File: src/rtl/wavetable_sample_feeder_pkg.sv
// Shared types and default widths for the wavetable feeder and playback stage.
// Latency: none (declarations only).
// Backpressure: none (declarations only).
package music_pkg;

  localparam int ADDR_W_DEF     = 8;
  localparam int DATA_W_DEF     = 16;
  localparam int PHASE_W_DEF    = 24;
  localparam int FIFO_DEPTH_DEF = 4;
  localparam int NOTE_LEN_W     = 16;

  typedef enum logic [2:0] {
    ST_IDLE     = 3'd0,
    ST_FETCH    = 3'd1,
    ST_WAIT_ROM = 3'd2,
    ST_HOLD     = 3'd3,
    ST_DRAIN    = 3'd4
  } feeder_state_e;

endpackage

File: src/rtl/wavetable_sample_feeder_if.sv
// Bundle of control, ROM and sample-output signals of the wavetable feeder.
// Latency: none (wiring only).
// Backpressure: none; the feeder (slave) is driven by the playback/ROM side (master).
// Build option VOLUME_SCALE_EN adds the 4-bit VOLUME input.
interface wavetable_sample_feeder_if
  import music_pkg::*;
#(
  parameter int ADDR_W  = ADDR_W_DEF,
  parameter int DATA_W  = DATA_W_DEF,
  parameter int PHASE_W = PHASE_W_DEF
);
  logic                  START;
  logic                  STOP;
  logic [PHASE_W-1:0]    PHASE_INC;
  logic [NOTE_LEN_W-1:0] NOTE_LEN;
  logic                  SAMPLE_REQ;
  logic [ADDR_W-1:0]     ROM_ADDR;
  logic [DATA_W-1:0]     ROM_DATA;
  logic [DATA_W-1:0]     LDATA;
  logic [DATA_W-1:0]     RDATA;
  logic                  SAMPLE_VALID;
  logic                  BUSY;
  logic                  NOTE_DONE;
  logic                  UNDERRUN;
`ifdef VOLUME_SCALE_EN
  logic [3:0]            VOLUME;
`endif

  modport master (
`ifdef VOLUME_SCALE_EN
    output VOLUME,
`endif
    output START, STOP, PHASE_INC, NOTE_LEN, SAMPLE_REQ, ROM_DATA,
    input  ROM_ADDR, LDATA, RDATA, SAMPLE_VALID, BUSY, NOTE_DONE, UNDERRUN
  );

  modport slave (
`ifdef VOLUME_SCALE_EN
    input  VOLUME,
`endif
    input  START, STOP, PHASE_INC, NOTE_LEN, SAMPLE_REQ, ROM_DATA,
    output ROM_ADDR, LDATA, RDATA, SAMPLE_VALID, BUSY, NOTE_DONE, UNDERRUN
  );

endinterface

File: src/rtl/wavetable_sample_feeder_fifo.sv
// sample_fifo: synchronous FIFO with flush, occupancy count and head peek.
// Latency: a push is visible at the head the cycle after it is written.
// Backpressure: pushes are dropped when full (unless popping that cycle); pops on empty are ignored.
// Ports: clk_i/rst_i (async active-high), push_i/push_data_i, pop_i, flush_i,
//        count_o, full_o, empty_o, head_o (0 while empty).
module sample_fifo #(
  parameter  int FIFO_DEPTH = 4,
  parameter  int DATA_W     = 16,
  localparam int PTR_W      = $clog2(FIFO_DEPTH),
  localparam int CNT_W      = PTR_W + 1
) (
  input  logic              clk_i,
  input  logic              rst_i,
  input  logic              push_i,
  input  logic [DATA_W-1:0] push_data_i,
  input  logic              pop_i,
  input  logic              flush_i,
  output logic [CNT_W-1:0]  count_o,
  output logic              full_o,
  output logic              empty_o,
  output logic [DATA_W-1:0] head_o
);

  logic [DATA_W-1:0] mem_q [FIFO_DEPTH];
  logic [PTR_W-1:0]  wr_ptr_q, rd_ptr_q;
  logic [CNT_W-1:0]  count_q;
  logic              do_push, do_pop;

  assign empty_o = (count_q == '0);
  assign full_o  = (count_q == CNT_W'(FIFO_DEPTH));
  assign count_o = count_q;
  assign head_o  = empty_o ? '0 : mem_q[rd_ptr_q];

  // A full FIFO can still take a push when the head leaves in the same cycle.
  assign do_pop  = pop_i & ~empty_o;
  assign do_push = push_i & (~full_o | do_pop);

  always_ff @(posedge clk_i or posedge rst_i) begin
    if (rst_i) begin
      wr_ptr_q <= '0;
      rd_ptr_q <= '0;
      count_q  <= '0;
    end else if (flush_i) begin
      wr_ptr_q <= '0;
      rd_ptr_q <= '0;
      count_q  <= '0;
    end else begin
      if (do_push) wr_ptr_q <= wr_ptr_q + PTR_W'(1);
      if (do_pop)  rd_ptr_q <= rd_ptr_q + PTR_W'(1);
      case ({do_push, do_pop})
        2'b10:   count_q <= count_q + CNT_W'(1);
        2'b01:   count_q <= count_q - CNT_W'(1);
        default: count_q <= count_q;
      endcase
    end
  end

  // Storage needs no reset: entries are only read once counted as valid.
  always_ff @(posedge clk_i) begin
    if (do_push && !flush_i) mem_q[wr_ptr_q] <= push_data_i;
  end

endmodule

File: src/rtl/wavetable_sample_feeder.sv
// Wavetable sample feeder: steps a phase accumulator through a waveform ROM and
// buffers samples for playback; one START plays NOTE_LEN samples.
// Latency: START cycle 0 -> ROM address cycle 1 -> SAMPLE_VALID in cycle 3; fill rate 1 sample / 2 cycles.
// Backpressure: fetching pauses (HOLD) while the buffer is full; SAMPLE_REQ pops the head.
// Ports: CLK, RESET (async active-high), bus (slave modport): START/STOP/PHASE_INC/NOTE_LEN/
//        SAMPLE_REQ in, ROM_ADDR/ROM_DATA ROM link, LDATA/RDATA/SAMPLE_VALID/BUSY/NOTE_DONE/UNDERRUN out.
// Build option VOLUME_SCALE_EN: LDATA/RDATA = (head * VOLUME) >>> 4.
module wavetable_sample_feeder
  import music_pkg::*;
#(
  parameter int ADDR_W     = ADDR_W_DEF,
  parameter int DATA_W     = DATA_W_DEF,
  parameter int PHASE_W    = PHASE_W_DEF,
  parameter int FIFO_DEPTH = FIFO_DEPTH_DEF
) (
  input  logic                      CLK,
  input  logic                      RESET,
  wavetable_sample_feeder_if.slave  bus
);

  localparam int CNT_W = $clog2(FIFO_DEPTH) + 1;

  feeder_state_e         state_q;
  logic [PHASE_W-1:0]    phase_q;
  logic [PHASE_W-1:0]    inc_q;
  logic [NOTE_LEN_W-1:0] remaining_q;
  logic [ADDR_W-1:0]     rom_addr_q;
  logic                  note_done_q;
  logic                  underrun_q;

  logic              fifo_push, fifo_pop, fifo_flush;
  logic              fifo_full, fifo_empty;
  logic [CNT_W-1:0]  fifo_count;
  logic [DATA_W-1:0] fifo_head;
  logic              pop_ok;
  logic              stop_act;
  logic [CNT_W-1:0]  cnt_after_push;
  logic              will_full;
  logic [DATA_W-1:0] sample_out;

  assign pop_ok     = bus.SAMPLE_REQ & ~fifo_empty;
  assign stop_act   = bus.STOP & (state_q != ST_IDLE);
  assign fifo_flush = stop_act;
  // A STOP during WAIT_ROM discards the word arriving from the ROM.
  assign fifo_push  = (state_q == ST_WAIT_ROM) & ~stop_act;
  assign fifo_pop   = bus.SAMPLE_REQ;

  // Occupancy after this cycle's push (and possible pop); only used in WAIT_ROM.
  assign cnt_after_push = fifo_count + CNT_W'(1) - CNT_W'(pop_ok);
  assign will_full      = (cnt_after_push == CNT_W'(FIFO_DEPTH));

  sample_fifo #(
    .FIFO_DEPTH (FIFO_DEPTH),
    .DATA_W     (DATA_W)
  ) u_fifo (
    .clk_i       (CLK),
    .rst_i       (RESET),
    .push_i      (fifo_push),
    .push_data_i (bus.ROM_DATA),
    .pop_i       (fifo_pop),
    .flush_i     (fifo_flush),
    .count_o     (fifo_count),
    .full_o      (fifo_full),
    .empty_o     (fifo_empty),
    .head_o      (fifo_head)
  );

  always_ff @(posedge CLK or posedge RESET) begin
    if (RESET) begin
      state_q     <= ST_IDLE;
      phase_q     <= '0;
      inc_q       <= '0;
      remaining_q <= '0;
      rom_addr_q  <= '0;
      note_done_q <= 1'b0;
      underrun_q  <= 1'b0;
    end else begin
      note_done_q <= 1'b0;
      case (state_q)
        ST_IDLE: begin
          if (bus.START && !bus.STOP) begin
            if (bus.NOTE_LEN != '0) begin
              inc_q       <= bus.PHASE_INC;
              phase_q     <= '0;
              remaining_q <= bus.NOTE_LEN;
              rom_addr_q  <= '0;
              underrun_q  <= 1'b0;
              state_q     <= ST_FETCH;
            end else begin
              note_done_q <= 1'b1;
            end
          end
        end
        ST_FETCH: begin
          phase_q     <= phase_q + inc_q;
          remaining_q <= remaining_q - NOTE_LEN_W'(1);
          state_q     <= ST_WAIT_ROM;
        end
        ST_WAIT_ROM: begin
          // ROM address is loaded on entry to FETCH so it is a clean register output.
          if (remaining_q == '0) begin
            state_q <= ST_DRAIN;
          end else if (will_full) begin
            state_q <= ST_HOLD;
          end else begin
            rom_addr_q <= phase_q[PHASE_W-1 -: ADDR_W];
            state_q    <= ST_FETCH;
          end
        end
        ST_HOLD: begin
          if (!fifo_full) begin
            rom_addr_q <= phase_q[PHASE_W-1 -: ADDR_W];
            state_q    <= ST_FETCH;
          end
        end
        ST_DRAIN: begin
          if (fifo_empty) begin
            state_q <= ST_IDLE;
          end else if (pop_ok && fifo_count == CNT_W'(1)) begin
            note_done_q <= 1'b1;
            state_q     <= ST_IDLE;
          end
        end
        default: state_q <= ST_IDLE;
      endcase

      // Sets after the START clear, so a request in the START cycle still counts.
      if (bus.SAMPLE_REQ && fifo_empty) underrun_q <= 1'b1;

      // Abort overrides every transition above and suppresses completion.
      if (stop_act) begin
        state_q     <= ST_IDLE;
        note_done_q <= 1'b0;
      end
    end
  end

`ifdef VOLUME_SCALE_EN
  logic signed [DATA_W+4:0] scaled_prod;
  // Volume is an unsigned 0..15 gain in sixteenths; the zero-extend keeps the multiply signed.
  assign scaled_prod = $signed(fifo_head) * $signed({1'b0, bus.VOLUME});
  assign sample_out  = scaled_prod[DATA_W+3:4];
`else
  assign sample_out  = fifo_head;
`endif

  assign bus.ROM_ADDR     = rom_addr_q;
  assign bus.LDATA        = sample_out;
  assign bus.RDATA        = sample_out;
  assign bus.SAMPLE_VALID = ~fifo_empty;
  assign bus.BUSY         = (state_q != ST_IDLE);
  assign bus.NOTE_DONE    = note_done_q;
  assign bus.UNDERRUN     = underrun_q;

endmodule

File: src/flat_wrapper.sv
// flat-port wrapper written by rule: the top's interface ports become plain ports
module wavetable_sample_feeder_flat import music_pkg::*;
#(
  parameter int ADDR_W     = ADDR_W_DEF,
  parameter int DATA_W     = DATA_W_DEF,
  parameter int PHASE_W    = PHASE_W_DEF,
  parameter int FIFO_DEPTH = FIFO_DEPTH_DEF
)
  (CLK, RESET, bus_START, bus_STOP, bus_PHASE_INC, bus_NOTE_LEN, bus_SAMPLE_REQ, bus_ROM_DATA, bus_ROM_ADDR, bus_LDATA, bus_RDATA, bus_SAMPLE_VALID, bus_BUSY, bus_NOTE_DONE, bus_UNDERRUN);
  wavetable_sample_feeder_if #(.ADDR_W(ADDR_W), .DATA_W(DATA_W), .PHASE_W(PHASE_W)) bus_i ();
  input  logic CLK;
  input  logic RESET;
  input wire logic [$bits(bus_i.START)-1:0] bus_START;
  input wire logic [$bits(bus_i.STOP)-1:0] bus_STOP;
  input wire logic [$bits(bus_i.PHASE_INC)-1:0] bus_PHASE_INC;
  input wire logic [$bits(bus_i.NOTE_LEN)-1:0] bus_NOTE_LEN;
  input wire logic [$bits(bus_i.SAMPLE_REQ)-1:0] bus_SAMPLE_REQ;
  input wire logic [$bits(bus_i.ROM_DATA)-1:0] bus_ROM_DATA;
  output wire logic [$bits(bus_i.ROM_ADDR)-1:0] bus_ROM_ADDR;
  output wire logic [$bits(bus_i.LDATA)-1:0] bus_LDATA;
  output wire logic [$bits(bus_i.RDATA)-1:0] bus_RDATA;
  output wire logic [$bits(bus_i.SAMPLE_VALID)-1:0] bus_SAMPLE_VALID;
  output wire logic [$bits(bus_i.BUSY)-1:0] bus_BUSY;
  output wire logic [$bits(bus_i.NOTE_DONE)-1:0] bus_NOTE_DONE;
  output wire logic [$bits(bus_i.UNDERRUN)-1:0] bus_UNDERRUN;
  assign bus_i.START = bus_START;
  assign bus_i.STOP = bus_STOP;
  assign bus_i.PHASE_INC = bus_PHASE_INC;
  assign bus_i.NOTE_LEN = bus_NOTE_LEN;
  assign bus_i.SAMPLE_REQ = bus_SAMPLE_REQ;
  assign bus_i.ROM_DATA = bus_ROM_DATA;
  assign bus_ROM_ADDR = bus_i.ROM_ADDR;
  assign bus_LDATA = bus_i.LDATA;
  assign bus_RDATA = bus_i.RDATA;
  assign bus_SAMPLE_VALID = bus_i.SAMPLE_VALID;
  assign bus_BUSY = bus_i.BUSY;
  assign bus_NOTE_DONE = bus_i.NOTE_DONE;
  assign bus_UNDERRUN = bus_i.UNDERRUN;
  wavetable_sample_feeder #(.ADDR_W(ADDR_W), .DATA_W(DATA_W), .PHASE_W(PHASE_W), .FIFO_DEPTH(FIFO_DEPTH)) u_core (.CLK(CLK), .RESET(RESET), .bus(bus_i));
endmodule
File: config.mk
export PLATFORM = asap7
export DESIGN_NAME = wavetable_sample_feeder_flat
export DESIGN_NICKNAME = d
export VERILOG_FILES = /design/src/rtl/wavetable_sample_feeder_pkg.sv /design/src/rtl/wavetable_sample_feeder_if.sv /design/src/rtl/wavetable_sample_feeder_fifo.sv /design/src/rtl/wavetable_sample_feeder.sv /design/src/flat_wrapper.sv
export SDC_FILE = /design/constraint.sdc
export NUM_CORES = 1
export LEC_CHECK = 0
export BUFFER_PORTS_ARGS = -buffer_cell BUFx2_ASAP7_75t_R
export CAP_MARGIN = 20
export CORE_ASPECT_RATIO = 0.75
export CORE_MARGIN = 1
export CORE_UTILIZATION = 60
export CORNER = WC
export CTS_BUF_LIST = BUFx4_ASAP7_75t_R
export CTS_CLUSTER_DIAMETER = 25
export DETAILED_ROUTE_END_ITERATION = 10
export PLACE_DENSITY = 0.79
export SETUP_SLACK_MARGIN = 20.0
export SLEW_MARGIN = 20
export SYNTH_ARGS = -nofsm -noshare
export SYNTH_HDL_FRONTEND = slang
export SYNTH_SLANG_ARGS = --single-unit
File: constraint.sdc
# times in ps, capacitances in fF
create_clock -name CLK -period 989 [get_ports CLK]
set_input_delay 148.35 -clock CLK [delete_from_list [all_inputs] [get_ports CLK]]
set_output_delay 148.35 -clock CLK [all_outputs]
set_load 1 [all_outputs]
File: asap7_excerpts/config.mk
# From asap7/config.mk (excerpt)
# A value set with ?= is a default, which the design's own settings replace.
export DONT_USE_CELLS          = *x1p*_ASAP7* *xp*_ASAP7*
export DONT_USE_CELLS          += SDF* ICG*
export MIN_ROUTING_LAYER       ?= M2
export MIN_CLK_ROUTING_LAYER   ?= M4
export MAX_ROUTING_LAYER       ?= M7
File: asap7_excerpts/tech.lef
# From asap7/lef/asap7_tech_1x_201209.lef (excerpt)
LAYER M2
  TYPE ROUTING ;
  DIRECTION HORIZONTAL ;
  WIDTH 0.018 ;
  PITCH 0.045 0.036 ;
END M2
LAYER M3
  TYPE ROUTING ;
  DIRECTION VERTICAL ;
  PITCH 0.036 ;
  WIDTH 0.018 ;
END M3
LAYER M4
  TYPE ROUTING ;
  DIRECTION HORIZONTAL ;
  PITCH 0.048 ;
  WIDTH 0.024 ;
END M4
LAYER M5
  TYPE ROUTING ;
  DIRECTION VERTICAL ;
  PITCH 0.048 ;
  WIDTH 0.024 ;
END M5
LAYER M6
  TYPE ROUTING ;
  DIRECTION HORIZONTAL ;
  PITCH 0.064 ;
  WIDTH 0.032 ;
END M6
LAYER M7
  TYPE ROUTING ;
  DIRECTION VERTICAL ;
  PITCH 0.064 ;
  WIDTH 0.032 ;
  TYPE ROUTING ;
  DIRECTION VERTICAL ;
END M7
# From asap7/lef/asap7sc7p5t_28_R_1x_220121a.lef (excerpt)
SITE asap7sc7p5t
  CLASS CORE ;
  SIZE 0.054 BY 0.270 ;
END asap7sc7p5t
File: asap7_excerpts/setRC.tcl
# From asap7/setRC.tcl (excerpt)
# Resistance in kohm and capacitance in fF, per um of wire. Final timing uses extracted values instead.
set_layer_rc -layer M2 -resistance 4.62311E-02 -capacitance 1.84542E-01
set_layer_rc -layer M3 -resistance 3.63251E-02 -capacitance 1.53955E-01
set_layer_rc -layer M4 -resistance 2.03083E-02 -capacitance 1.89434E-01
set_layer_rc -layer M5 -resistance 1.93005E-02 -capacitance 1.71593E-01
set_layer_rc -layer M6 -resistance 1.18619E-02 -capacitance 1.76146E-01
set_layer_rc -layer M7 -resistance 1.25311E-02 -capacitance 1.47030E-01
set_wire_rc -signal -resistance 3.23151E-02 -capacitance 1.73323E-01
set_wire_rc -clock -resistance 5.13971E-02 -capacitance 1.44549E-01
File: asap7_excerpts/cells.lib
/* Parts of the Liberty data used for synthesis and timing (excerpt, values as in the source).
   Cells: for some kinds of gate, the type with the most total area after synthesis of the first
   run. It also covers part of the worst setup path after synthesis of the first run. Delay tables
   are given for some arcs of that path, cut to the rows and columns near its slews and loads. Of an
   arc's conditions, only those that set its delay on the path are kept. Units and nominal
   conditions, the same in each file, are given once. Other cells, attributes and tables are
   omitted. */
/* asap7/lib/NLDM/asap7sc7p5t_AO_RVT_SS_nldm_211120.lib.gz */
library (asap7sc7p5t_AO_RVT_SS_nldm_211120) {
  delay_model : table_lookup;
  capacitive_load_unit (1,ff);
  leakage_power_unit : "1pW";
  time_unit : "1ps";
  voltage_unit : "1V";
  nom_temperature : 100;
  nom_voltage : 0.63;
  operating_conditions (PVT_0P63V_100C) {
    process : 1;
    temperature : 100;
    voltage : 0.63;
  }
  lu_table_template (delay_template_7x7_x1) {
    variable_1 : input_net_transition;
    variable_2 : total_output_net_capacitance;
  }
  cell (AO21x1_ASAP7_75t_R) {
    area : 0.08748;
    leakage_power () {
      value : 1595.57;
    }
    pin (Y) {
      direction : output;
      function : "(A1 * A2) + (B)";
      timing () {
        related_pin : "B";
        timing_sense : positive_unate;
        timing_type : combinational;
        when : "(!A1 * A2)";
        cell_rise (delay_template_7x7_x1) {
          index_1 ("20, 40");
          index_2 ("0.72, 1.44");
          values ( \
            "25.0036, 29.9268", \
            "30.6768, 35.6699" \
          );
        }
      }
    }
    pin (A1) {
      direction : input;
      capacitance : 0.514506;
    }
    pin (A2) {
      direction : input;
      capacitance : 0.528252;
    }
    pin (B) {
      direction : input;
      capacitance : 0.529141;
    }
  }
}
/* asap7/lib/NLDM/asap7sc7p5t_INVBUF_RVT_SS_nldm_220122.lib.gz */
library (asap7sc7p5t_INVBUF_RVT_SS_nldm_211120) {
  lu_table_template (delay_template_7x7_x1) {
    variable_1 : input_net_transition;
    variable_2 : total_output_net_capacitance;
  }
  cell (BUFx3_ASAP7_75t_R) {
    area : 0.08748;
    pin (Y) {
      direction : output;
      function : "A";
      timing () {
        related_pin : "A";
        timing_sense : positive_unate;
        timing_type : combinational;
        cell_fall (delay_template_7x7_x1) {
          index_1 ("5, 10, 20, 40");
          index_2 ("5.76, 11.52, 23.04");
          values ( \
            "33.8516, 43.8214, 62.7618", \
            "35.4588, 45.4512, 64.3912", \
            "39.1304, 49.1311, 68.0859", \
            "46.0787, 56.0753, 74.8951" \
          );
        }
      }
    }
    pin (A) {
      direction : input;
      capacitance : 0.587707;
    }
  }
}
/* asap7/lib/NLDM/asap7sc7p5t_OA_RVT_SS_nldm_211120.lib.gz */
library (asap7sc7p5t_OA_RVT_SS_nldm_211120) {
  lu_table_template (delay_template_7x7_x1) {
    variable_1 : input_net_transition;
    variable_2 : total_output_net_capacitance;
  }
  cell (OA21x2_ASAP7_75t_R) {
    area : 0.10206;
    leakage_power () {
      value : 2495.68;
    }
    pin (Y) {
      direction : output;
      function : "(A1 * B) + (A2 * B)";
      timing () {
        related_pin : "A2";
        timing_sense : positive_unate;
        timing_type : combinational;
        cell_rise (delay_template_7x7_x1) {
          index_1 ("5, 10, 20, 40");
          index_2 ("1.44, 2.88");
          values ( \
            "29.5848, 35.3592", \
            "31.1378, 36.9426", \
            "34.4244, 40.1702", \
            "40.7443, 46.4653" \
          );
        }
      }
    }
    pin (A1) {
      direction : input;
      capacitance : 0.513005;
    }
    pin (A2) {
      direction : input;
      capacitance : 0.542924;
    }
    pin (B) {
      direction : input;
      capacitance : 0.531608;
    }
  }
}
/* asap7/lib/NLDM/asap7sc7p5t_SEQ_RVT_SS_nldm_220123.lib */
library (asap7sc7p5t_SEQ_RVT_SS_nldm_220123) {
  cell (DFFASRHQNx1_ASAP7_75t_R) {
    area : 0.37908;
    leakage_power () {
      value : 4004.39;
    }
    pin (QN) {
      direction : output;
      function : "IQN";
    }
    pin (CLK) {
      direction : input;
      capacitance : 0.433982;
    }
    pin (D) {
      direction : input;
      capacitance : 0.527811;
    }
    pin (RESETN) {
      direction : input;
      capacitance : 0.704025;
    }
    pin (SETN) {
      direction : input;
      capacitance : 1.02641;
    }
    ff (IQN,IQNN) {
      clear : "!SETN";
      clocked_on : "CLK";
      next_state : "!D";
      preset : "!RESETN";
    }
  }
}
/* asap7/lib/NLDM/asap7sc7p5t_SIMPLE_RVT_SS_nldm_211120.lib.gz */
library (asap7sc7p5t_SIMPLE_RVT_SS_nldm_211120) {
  lu_table_template (delay_template_7x7_x1) {
    variable_1 : input_net_transition;
    variable_2 : total_output_net_capacitance;
  }
  cell (AND3x1_ASAP7_75t_R) {
    area : 0.08748;
    pin (Y) {
      direction : output;
      function : "(A * B * C)";
      timing () {
        related_pin : "C";
        timing_sense : positive_unate;
        timing_type : combinational;
        cell_fall (delay_template_7x7_x1) {
          index_1 ("10, 20, 40, 80");
          index_2 ("0.72, 1.44");
          values ( \
            "23.9155, 27.985", \
            "27.5578, 31.6213", \
            "34.0864, 38.1808", \
            "43.0254, 47.39" \
          );
        }
      }
    }
    pin (A) {
      direction : input;
      capacitance : 0.548668;
    }
    pin (B) {
      direction : input;
      capacitance : 0.511133;
    }
    pin (C) {
      direction : input;
      capacitance : 0.510343;
    }
  }
  cell (NAND2x1_ASAP7_75t_R) {
    area : 0.08748;
    leakage_power () {
      value : 1019.9;
    }
    pin (Y) {
      direction : output;
      function : "(!A) + (!B)";
    }
    pin (A) {
      direction : input;
      capacitance : 0.924899;
    }
    pin (B) {
      direction : input;
      capacitance : 0.924444;
    }
  }
  cell (NAND2x2_ASAP7_75t_R) {
    area : 0.1458;
    pin (Y) {
      direction : output;
      function : "(!A) + (!B)";
      timing () {
        related_pin : "B";
        timing_sense : negative_unate;
        timing_type : combinational;
        cell_rise (delay_template_7x7_x1) {
          index_1 ("20, 40, 80");
          index_2 ("1.44, 2.88, 5.76");
          values ( \
            "17.7064, 22.496, 32.0957", \
            "23.2688, 29.5775, 39.4848", \
            "31.0298, 39.5017, 52.8463" \
          );
        }
      }
    }
    pin (A) {
      direction : input;
      capacitance : 1.79122;
    }
    pin (B) {
      direction : input;
      capacitance : 1.91095;
    }
  }
  cell (OR4x1_ASAP7_75t_R) {
    area : 0.10206;
    pin (Y) {
      direction : output;
      function : "(A) + (B) + (C) + (D)";
      timing () {
        related_pin : "D";
        timing_sense : positive_unate;
        timing_type : combinational;
        cell_fall (delay_template_7x7_x1) {
          index_1 ("5, 10, 20, 40, 80");
          index_2 ("0.72, 1.44, 2.88");
          values ( \
            "56.8821, 63.1783, 73.3117", \
            "57.9101, 64.2198, 74.318", \
            "59.705, 66.0229, 76.118", \
            "62.8918, 69.2171, 79.3043", \
            "68.3739, 74.7798, 84.9038" \
          );
        }
      }
    }
    pin (A) {
      direction : input;
      capacitance : 0.553988;
    }
    pin (B) {
      direction : input;
      capacitance : 0.50988;
    }
    pin (C) {
      direction : input;
      capacitance : 0.505853;
    }
    pin (D) {
      direction : input;
      capacitance : 0.524946;
    }
  }
}
=== Word level (Yosys, flattened, before mapping) ===
Memories as Yosys holds them, arrays and structs flattened.
Index checks and enable logic that the tools add are counted.
Widths: inputs -> output; s select.

* Register bits after elaboration: 84
* Memory bits (writable): 64
* Output and inout port bits: 44
* Memories: 1

* Add/subtract/negate cells: 7
* Equality and inequality tests: 18
* Multiplexer cells: 40
* Bitwise operators: 8
* Reduce and logical (&&, ||, !) cells: 24

{| class="wikitable"
|+ Memories
! name !! words !! width !! rd ports !! clocked after memory_dff !! wr ports !! line !! RTL
|-
| u_core.u_fifo.mem_q || 4 || 16 || 1 || 0 || 1 || wavetable_sample_feeder_fifo.sv:24 || <nowiki>logic [DATA_W-1:0] mem_q [FIFO_DEPTH];</nowiki>
|}

{| class="wikitable"
|+ Operator list
! kind !! number
|-
| $mux 16 || 3
|-
| $mux 24 || 2
|-
| $pmux 24 s2 || 1
|-
| $mux 8 || 5
|-
| $pmux 16 s2 || 1
|-
| $add 24x24->24 || 1
|-
| $mux 3 || 8
|-
| $pmux 8 s3 || 1
|-
| $logic_not 16->1 || 1
|-
| $reduce_bool 16->1 || 1
|-
| $sub 16x1->16 const B || 1
|-
| $pmux 3 s5 || 1
|-
| $reduce_bool 2->1 || 6
|-
| $mux 1 || 11
|-
| $mux 2 || 5
|-
| $eq 3x3->1 const B || 3
|-
| $reduce_and 3->1 || 3
|-
| $reduce_bool 3->1 || 3
|-
| $eq 3x1->1 const B || 2
|-
| $eq 3x2->1 const B || 2
|-
| $logic_not 3->1 || 2
|-
| $ne 2x2->1 const B || 3
|-
| $ne 3x1->1 const B || 2
|-
| $pmux 3 s2 || 1
|-
| other kinds (17) || 28
|}

=== Longest topological paths before layout ===
Gate-level depths: netlist of the first run.

* Depth after elaboration: 9
* Mapped depth: 10

=== Cells and area by module ===
From an unflattened synthesis of the first run, not the netlist that was laid out.

* Cells, all modules: 1,059
* Area total of the unflattened synthesis: 138.087 um2

{| class="wikitable"
|+ Modules (own cells, without submodules)
! module !! instances !! cells each !! area each (um2) !! sequential area each (um2)
|-
| wavetable_sample_feeder || 1 || 626 || 84.637 || 29.189
|-
| sample_fifo || 1 || 433 || 53.450 || 21.316
|}

=== Worst setup path before layout of the first run ===
No wires, ideal clock.

* Path kind: input to register
* From: input port bus_NOTE_LEN[7]
* To: register u_core.phase_q[0]
* Data arrival time: 501.1 ps
* Required time: 954.6 ps
* Setup slack: 453.4 ps
* Stages on the path: 9
* Buffers on the path: 2
* Cells stage by stage: OR4x1 -> OR4x1 -> AND3x1 -> BUFx3 -> NAND2x2 -> AND2x2 -> BUFx3 -> AO21x1 -> OA21x2

* Cells in the longest elaborated chain, start to end: 3

{| class="wikitable"
|+ Ends and longest elaborated chain
! what !! line !! RTL
|-
| from (decl) || flat_wrapper.sv:16 || <nowiki>input wire logic [$bits(bus_i.NOTE_LEN)-1:0] bus_NOTE_LEN;</nowiki>
|-
| $reduce_bool 16->1 || wavetable_sample_feeder.sv:82 || <nowiki>if (bus.NOTE_LEN != '0) begin</nowiki>
|-
| $ne 2x1->1 (no source line) || n/a ||
|-
| $reduce_and 3->1 (no source line) || n/a ||
|-
| to (signal assigned) || wavetable_sample_feeder.sv:95 || <nowiki>phase_q <= phase_q + inc_q;</nowiki>
|-
| to (decl) || wavetable_sample_feeder.sv:24 || <nowiki>logic [PHASE_W-1:0] phase_q;</nowiki>
|}

No other way between the ends.
A chain may end at the register's enable or synchronous reset.

=== Worst setup path in the final report of the first run ===
* From: register u_core.u_fifo.rd_ptr_q[1]
* To: output port bus_LDATA[0]

* Cells in the longest elaborated chain, start to end: 2

{| class="wikitable"
|+ Ends and longest elaborated chain
! what !! line !! RTL
|-
| from (decl) || wavetable_sample_feeder_fifo.sv:25 || <nowiki>logic [PTR_W-1:0] wr_ptr_q, rd_ptr_q;</nowiki>
|-
| from (signal assigned) || wavetable_sample_feeder_fifo.sv:49 || <nowiki>if (do_pop) rd_ptr_q <= rd_ptr_q + PTR_W'(1);</nowiki>
|-
| $mem_v2 4x16 || n/a ||
|-
| $mux 16 || wavetable_sample_feeder_fifo.sv:32 || <nowiki>assign head_o = empty_o ? '0 : mem_q[rd_ptr_q];</nowiki>
|-
| to (decl) || flat_wrapper.sv:20 || <nowiki>output wire logic [$bits(bus_i.LDATA)-1:0] bus_LDATA;</nowiki>
|}

No other way between the ends.

=== The excerpt's cells in the synthesized netlist of the first run ===
{| class="wikitable"
|+ Instances and area
! cell !! number !! area of all instances (um2)
|-
| DFFASRHQNx1 || 84 || 31.843
|-
| OA21x2 || 132 || 13.472
|-
| NAND2x1 || 137 || 11.985
|-
| AO21x1 || 51 || 4.461
|-
| AND3x1 || 21 || 1.837
|-
| BUFx3 || 18 || 1.575
|-
| OR4x1 || 7 || 0.714
|-
| NAND2x2 || 1 || 0.146
|-
| types not in the excerpt (39) || 523 || 66.018
|-
| total || 974 || 132.051
|}

=== Cell delays on the worst setup path before layout of the first run ===
No wires, ideal clock.

* Path kind: input to register
* Input arrival: 148.4 ps

{| class="wikitable"
|+ Arcs
! cell !! timing arc !! edge in and out !! slew at the input (ps) !! output load (fF) !! cell delay (ps) !! arrival at the output (ps)
|-
| OR4x1 || D -> Y || fall -> fall || 0.0 || 0.52 || 54.2 || 202.5
|-
| OR4x1 || D -> Y || fall -> fall || 20.3 || 1.08 || 62.9 || 265.4
|-
| AND3x1 || C -> Y || fall -> fall || 26.2 || 0.59 || 28.8 || 294.2
|-
| BUFx3 || A -> Y || fall -> fall || 11.6 || 6.64 || 37.6 || 331.8
|-
| NAND2x2 || B -> Y || fall -> rise || 29.2 || 3.02 || 26.2 || 358.0
|-
| AND2x2 || B -> Y || rise -> rise || 35.7 || 2.69 || 42.7 || 400.8
|-
| BUFx3 || A -> Y || rise -> rise || 27.7 || 6.60 || 42.0 || 442.8
|-
| AO21x1 || B -> Y || rise -> rise || 37.5 || 0.54 || 28.7 || 471.5
|-
| OA21x2 || A2 -> Y || rise -> rise || 16.6 || 0.53 || 29.6 || 501.1
|}

* Data arrival time: 501.1 ps
* Required time: 954.6 ps
* Setup slack: 453.4 ps

==> metrics.txt, run 1 <==
HP Class input pin to flop; post-route design area 145 sq um; WL final 2450 um; largest net degree at the start of global routing 67; status complete, no violations; Slew Viols, Final 0; Core Util, Final 67.0%; worst-path maximum fanout 17; Sink Count 148; root buffer cell BUFx4; final hold violations 0; max cap viols 0; gr ovfl total 0; top post-synthesis cells by area DFFASRHQNx1 24%, DFFHQNx1 14%, OA21x2 10%; H-tree lvl count 4; Setup CP Type flop to output pin; worst skew pair latency 115 ps; CORE AREA 217 sq um; hold buffers post-CTS 0; vias in the first global route 8,145; clock skew 9.11 ps; share of the synthesized area in the top cell type 24.1%; Final Non-Filler Cells 1,222; sequential area share after synthesis 38.2%; Setup WS post-layout 242 ps; Async S/R FF share, synth 56.8%; arrival time worst endpoint 599 ps; Final min period 747 ps; dpl ws 329 ps; vias 9,229; Post-synth top flop DFFASRHQNx1; Crit-path slowest cell DFFASRHQNx1; Placed Instances 1,188; Peak Freq 1.34 GHz; final antenna-violating net count 0; LEAKAGE 1430 nW; Syn Area/Cell 0.136 sq um; first-pass GRT wire length 3940 um; gr usage total 10.5%; CTS tree done; TritonCTS Buffers 17; endpoint class of the critical path output pin; drt wl/cell 2.00 um; slew margin rel. 23.2%; die height 14.8 um; DRC Markers 0; area of the mapped netlist 132 sq um; Yosys cell types 47; Max Root-Sink Buffers 2; Row Count 47; CTS clk-pin slew, worst paths 41 ps; Ys Warns 1; Die ar. 284 sq um; NumNets Final 1,177; most common cell after layout, fill and taps aside NAND2x1; post-CTS sizing 0; period utilisation layout 75.6%; CP Launch Type flop; placed cell area 141 sq um; CP required 841 ps; IO Pins 105; routability cong. 0.591; DRT Pass-1 Iters 4; Yosys top cell by area DFFASRHQNx1; RSZ-0062 raised after global routing no; worst path cell trace INVx1 > OA211x2 > OA21x2 > BUFx2; # setup viols final 0; Post-DP HPWL 1740 um; CP peak stage delay 172 ps; share of layout cells above drive strength 1 39.6%; # port buffers 104; Antenna diodes 0; Gate Count Post-Synth 974; setup TNS 0 ps; commonest cells after routing, fill and taps aside 137 x NAND2x1, 132 x OA21x2, 111 x BUFx2; area growth from synthesis to layout 9.80%; Starting Density 61.0%; Worst-Margin Slew 246 ps; 1st-iter DRT viols 267; maximum vdd drop 2.18 mV; power density cells 6880 nW/um^2; Die W 19.1 um; Vias/cell 7.55; post-CTS setup repair buffer count 0; #FFs+latches synth 148
==> per-layer routing <==
metal / GRT usage [%] / wire, um
M7: 0 / 0
M6: 0 / 0
M3: 18.5 / 1080
M4: 3.67 / 309
M2: 27.4 / 1000
M5: 2.58 / 62
==> synth_stat cells, types with 16 or more instances <==
library cell	instances
NAND2x1	137
OA21x2	132
DFFASRHQNx1	84
INVx1	78
DFFHQNx1	64
BUFx2	53
AO21x1	51
OA211x2	41
OAI21x1	35
AND2x2	34
XOR2x2	27
OR3x1	23
AND3x1	21
BUFx3	18
OR2x2	18
AND4x1	17
AOI21x1	17
NOR2x1	16
XNOR2x2	16
==> final timing paths <==
check                                           from                         to  slack, ps  depth (start not counted)
setup / recovery           u_core.u_fifo.rd_ptr_q[1]               bus_LDATA[0]        242                          4
hold / removal                              bus_STOP          u_core.state_q[2]         48                          2
setup reg to reg                   u_core.state_q[1]  u_core.u_fifo.mem_q[1][0]        327                          8
hold reg to reg               u_core.bus.ROM_ADDR[2]     u_core.bus.ROM_ADDR[2]         82                          1
max in group asynchronous                      RESET          u_core.phase_q[4]        723                          3
min in group asynchronous                      RESET     u_core.bus.ROM_ADDR[1]         67                          2
==> through the flow <==
step / hold WS (ps) / power, mW
final: 47.7 / 0.998
after global routing: 39.0 / 1.04
after CTS: 44.1 / 0.995
after detailed placement: 82.4 / 0.907
after global placement: 82.0 / 0.902
after floorplan: 79.0 / 0.847
==> state kept, by name, summed over array words and instances (netlist names), 3 cells and up <==
register               flops
u_core.phase_q            24
u_core.state_q             3
u_core.u_fifo.count_o      3
u_core.inc_q              24
u_core.remaining_q        16
u_core.bus.ROM_ADDR        8
u_core.u_fifo.mem_q       64
==> power breakdown <==
group | internal, mW | switching, mW
clock | 0.0318 | 0.0579
sequential | 0.239 | 0.0809
combinational | 0.324 | 0.262
==> worst max-delay path: cells and delay by family (launching register included) <==
family,cells,cell delay [ps]
AOI/OAI and AO/OA,2,147
buffers and inverters,2,163
DFF,1,172
==> cell families after synthesis <==
| family | Yosys count | synth area share, % |
|---|---|---|
| other | 1 | 0.0331 |
| adders and majority gates | 11 | 1.15 |
| xor gates and xnor gates | 47 | 5.75 |
| DFF | 148 | 38.2 |
| AOI/OAI and AO/OA | 319 | 27.0 |
| buffers and inverters | 157 | 7.43 |
| and+or+nand+nor | 291 | 20.4 |
==> final cells by class <==
class	instances	area (sq um)
Clock inverter	15	2.35
Timing Repair Buffer	116	8.73
Multi-Input combinational cell	668	71.7
Tie cell	84	3.67
Tap cell	94	2.74
Sequential cell	148	50.5
Fill cell	1210	71.5
Inverter	80	3.57
Clock buffer	17	1.74
Power figures use the tool's default switching activity.
==> run 2, diff against run 1 <==
--- a/config.mk
+++ b/config.mk
@@ -9,12 +9,12 @@
 export CAP_MARGIN = 20
 export CORE_ASPECT_RATIO = 0.75
 export CORE_MARGIN = 1
-export CORE_UTILIZATION = 60
+export CORE_UTILIZATION = 55
 export CORNER = WC
 export CTS_BUF_LIST = BUFx4_ASAP7_75t_R
 export CTS_CLUSTER_DIAMETER = 25
 export DETAILED_ROUTE_END_ITERATION = 10
-export PLACE_DENSITY = 0.79
+export PLACE_DENSITY = 0.76
 export SETUP_SLACK_MARGIN = 20.0
 export SLEW_MARGIN = 20
 export SYNTH_ARGS = -nofsm -noshare
==> constraint.sdc (replaced) <==
# times in ps, capacitances in fF
create_clock -name CLK -period 670 [get_ports CLK]
set_input_delay 100.5 -clock CLK [delete_from_list [all_inputs] [get_ports CLK]]
set_output_delay 100.5 -clock CLK [all_outputs]
set_load 1 [all_outputs]
==> run 2 against run 1 <==
Compared with the run above: clock-buffer cell count unchanged; critical endpoint is now bus_RDATA[10]; first-iteration DRC count unchanged; sequential power increased by 47%.
==> metrics.txt, run 2 (synthesis gave the netlist of run 1 again) <==
status complete, no violations; CTS tree done; clock skew 8.78 ps (-0.324 ps); vias in the first global route 8,194 (+0.60%); final antenna-violating net count 0 (unchanged); power density cells 10,100 nW/um^2 (+46%); Hold WS 9.44 ps (-38.3 ps); CORE AREA 236 sq um (+8.9%); Final Non-Filler Cells 1,232 (+0.82%); max cap viols 0 (unchanged); most common cell after layout, fill and taps aside NAND2x1; post-CTS setup repair buffer count 0 (unchanged); final hold violations 0 (unchanged); Antenna diodes 0 (unchanged); Crit. Startpoint u_core.u_fifo.count_o[2]; setup TNS 0 ps (unchanged); gr usage total 9.94% (-0.60 points); RSZ-0062 raised after global routing no; Placed Instances 1,197 (+0.76%); commonest cells after routing, fill and taps aside 137 x NAND2x1, 132 x OA21x2, 111 x BUFx2; DRC Markers 0 (unchanged); area growth from synthesis to layout 9.52%; slew margin rel. 27.9% (+4.7 points); Hold Path Cell Cnt 3 (+1); Worst-Margin Slew 231 ps (-15.1 ps); Setup CP Type flop to output pin; M2 WL 1040 um (+3.5%); Row Count 49 (+4.3%); 1st-iter DRT viols 267 (unchanged); vias 9,180 (-0.53%); maximum vdd drop 2.98 mV (+37%); die height 15.4 um (+3.8%); top flop regs u_core.u_fifo.mem_q (64), u_core.inc_q (24), u_core.phase_q (24); total power 1.46 mW (+46%); Post-DP HPWL 1770 um (+1.9%); M4 routed WL 276 um (-11%); Die W 19.9 um (+4.0%); Worst R2R Path Depth 8 (unchanged); endpoint class of the critical path output pin; period utilisation layout 91.6%; Vias/cell 7.45 (-1.3%); Core Util, Final 61.3% (-5.6 points); worst skew pair latency 116 ps (about the same); hold path startpoint bus_PHASE_INC[11]; WL M3 1060 um (-1.3%); CTS clk-pin slew, worst paths 38 ps (-4 ps); most flop-heavy register u_core.u_fifo.mem_q; reg2reg start u_core.state_q[1]; worst-path maximum fanout 18 (+1); LEAKAGE 1440 nW (+0.27%); # setup viols final 0 (unchanged); NumNets Final 1,183 (+0.51%); dpl ws 68.0 ps (-261 ps); placed cell area 141 sq um (+0.51%); gr ovfl total 0 (unchanged); CP Launch Type flop; arrival time worst endpoint 513 ps (-86 ps); Max Root-Sink Buffers 2 (unchanged); routability cong. 0.606 (+2.5%); first-pass GRT wire length 3980 um (+1.1%); Sink Count 148 (unchanged); DRT Pass-1 Iters 6 (+2); Die ar. 307 sq um (+8.0%); post-route design area 145 sq um (-0.26%); IO Pins 105 (unchanged); largest net degree at the start of global routing 55 (-18%); max reg flops 64 (unchanged); Slew Viols, Final 0 (unchanged); drt wl/cell 1.99 um (-0.89%); Setup WS post-layout 56.3 ps (-185 ps); # port buffers 104 (unchanged); Starting Density 56.0% (-5.0 points); Peak Freq 1.63 GHz; share of layout cells above drive strength 1 39.9% (+0.32 points); root buffer cell BUFx4; TritonCTS Buffers 17 (unchanged); WL final 2450 um (about the same); H-tree lvl count 4 (unchanged); CP required 570 ps (-271 ps); HP Class input pin to flop; Final min period 614 ps
==> run 2: cell type report <==
class	instances	area, sq um
fillers	1310	91.1
clock inverters	15	1.39
tie cells	84	3.67
well taps	98	2.86
clock buffers	17	1.74
repair buffers	122	9.20
multi-input cells	668	71.7
flip-flops and latches	148	50.5
inverters	80	3.57
==> run 2: path summary, 6_finish.rpt <==
path / end / slack, ps
min in group asynchronous: u_core.bus.ROM_ADDR[2] / 13
min: u_core.inc_q[11] / 9
min reg2reg: u_core.bus.ROM_ADDR[7] / 82
max reg2reg: u_core.u_fifo.mem_q[1][10] / 66
max in group asynchronous: u_core.phase_q[7] / 498
max: bus_RDATA[10] / 56
==> run 2: critical path: stages, from the launching register on <==
cell and delay [ps]:
DFFASRHQNx1 136, AND3x1 53, INVx1 106, OA21x2 67, BUFx2 30
==> run 2: per-layer routing <==
layer / share of wire [%] / track usage, %
M2: 42 / 26.5
M3: 43 / 16.8
M4: 11 / 3.17
M5: 3.0 / 2.86
M6: 0 / 0
M7: 0 / 0
==> run 2: timing repair <==
item,in CTS,in global routing
hold endpoints to repair,0,3
resized for setup,0,0
hold buffers,0,3
==> run 2: where the power goes <==
group	switching (mW)	total [mW]	internal [mW]
clock	0.0786	0.122	0.0434
combinational	0.385	0.862	0.476
sequential	0.117	0.471	0.354
total	0.581	1.46	0.873
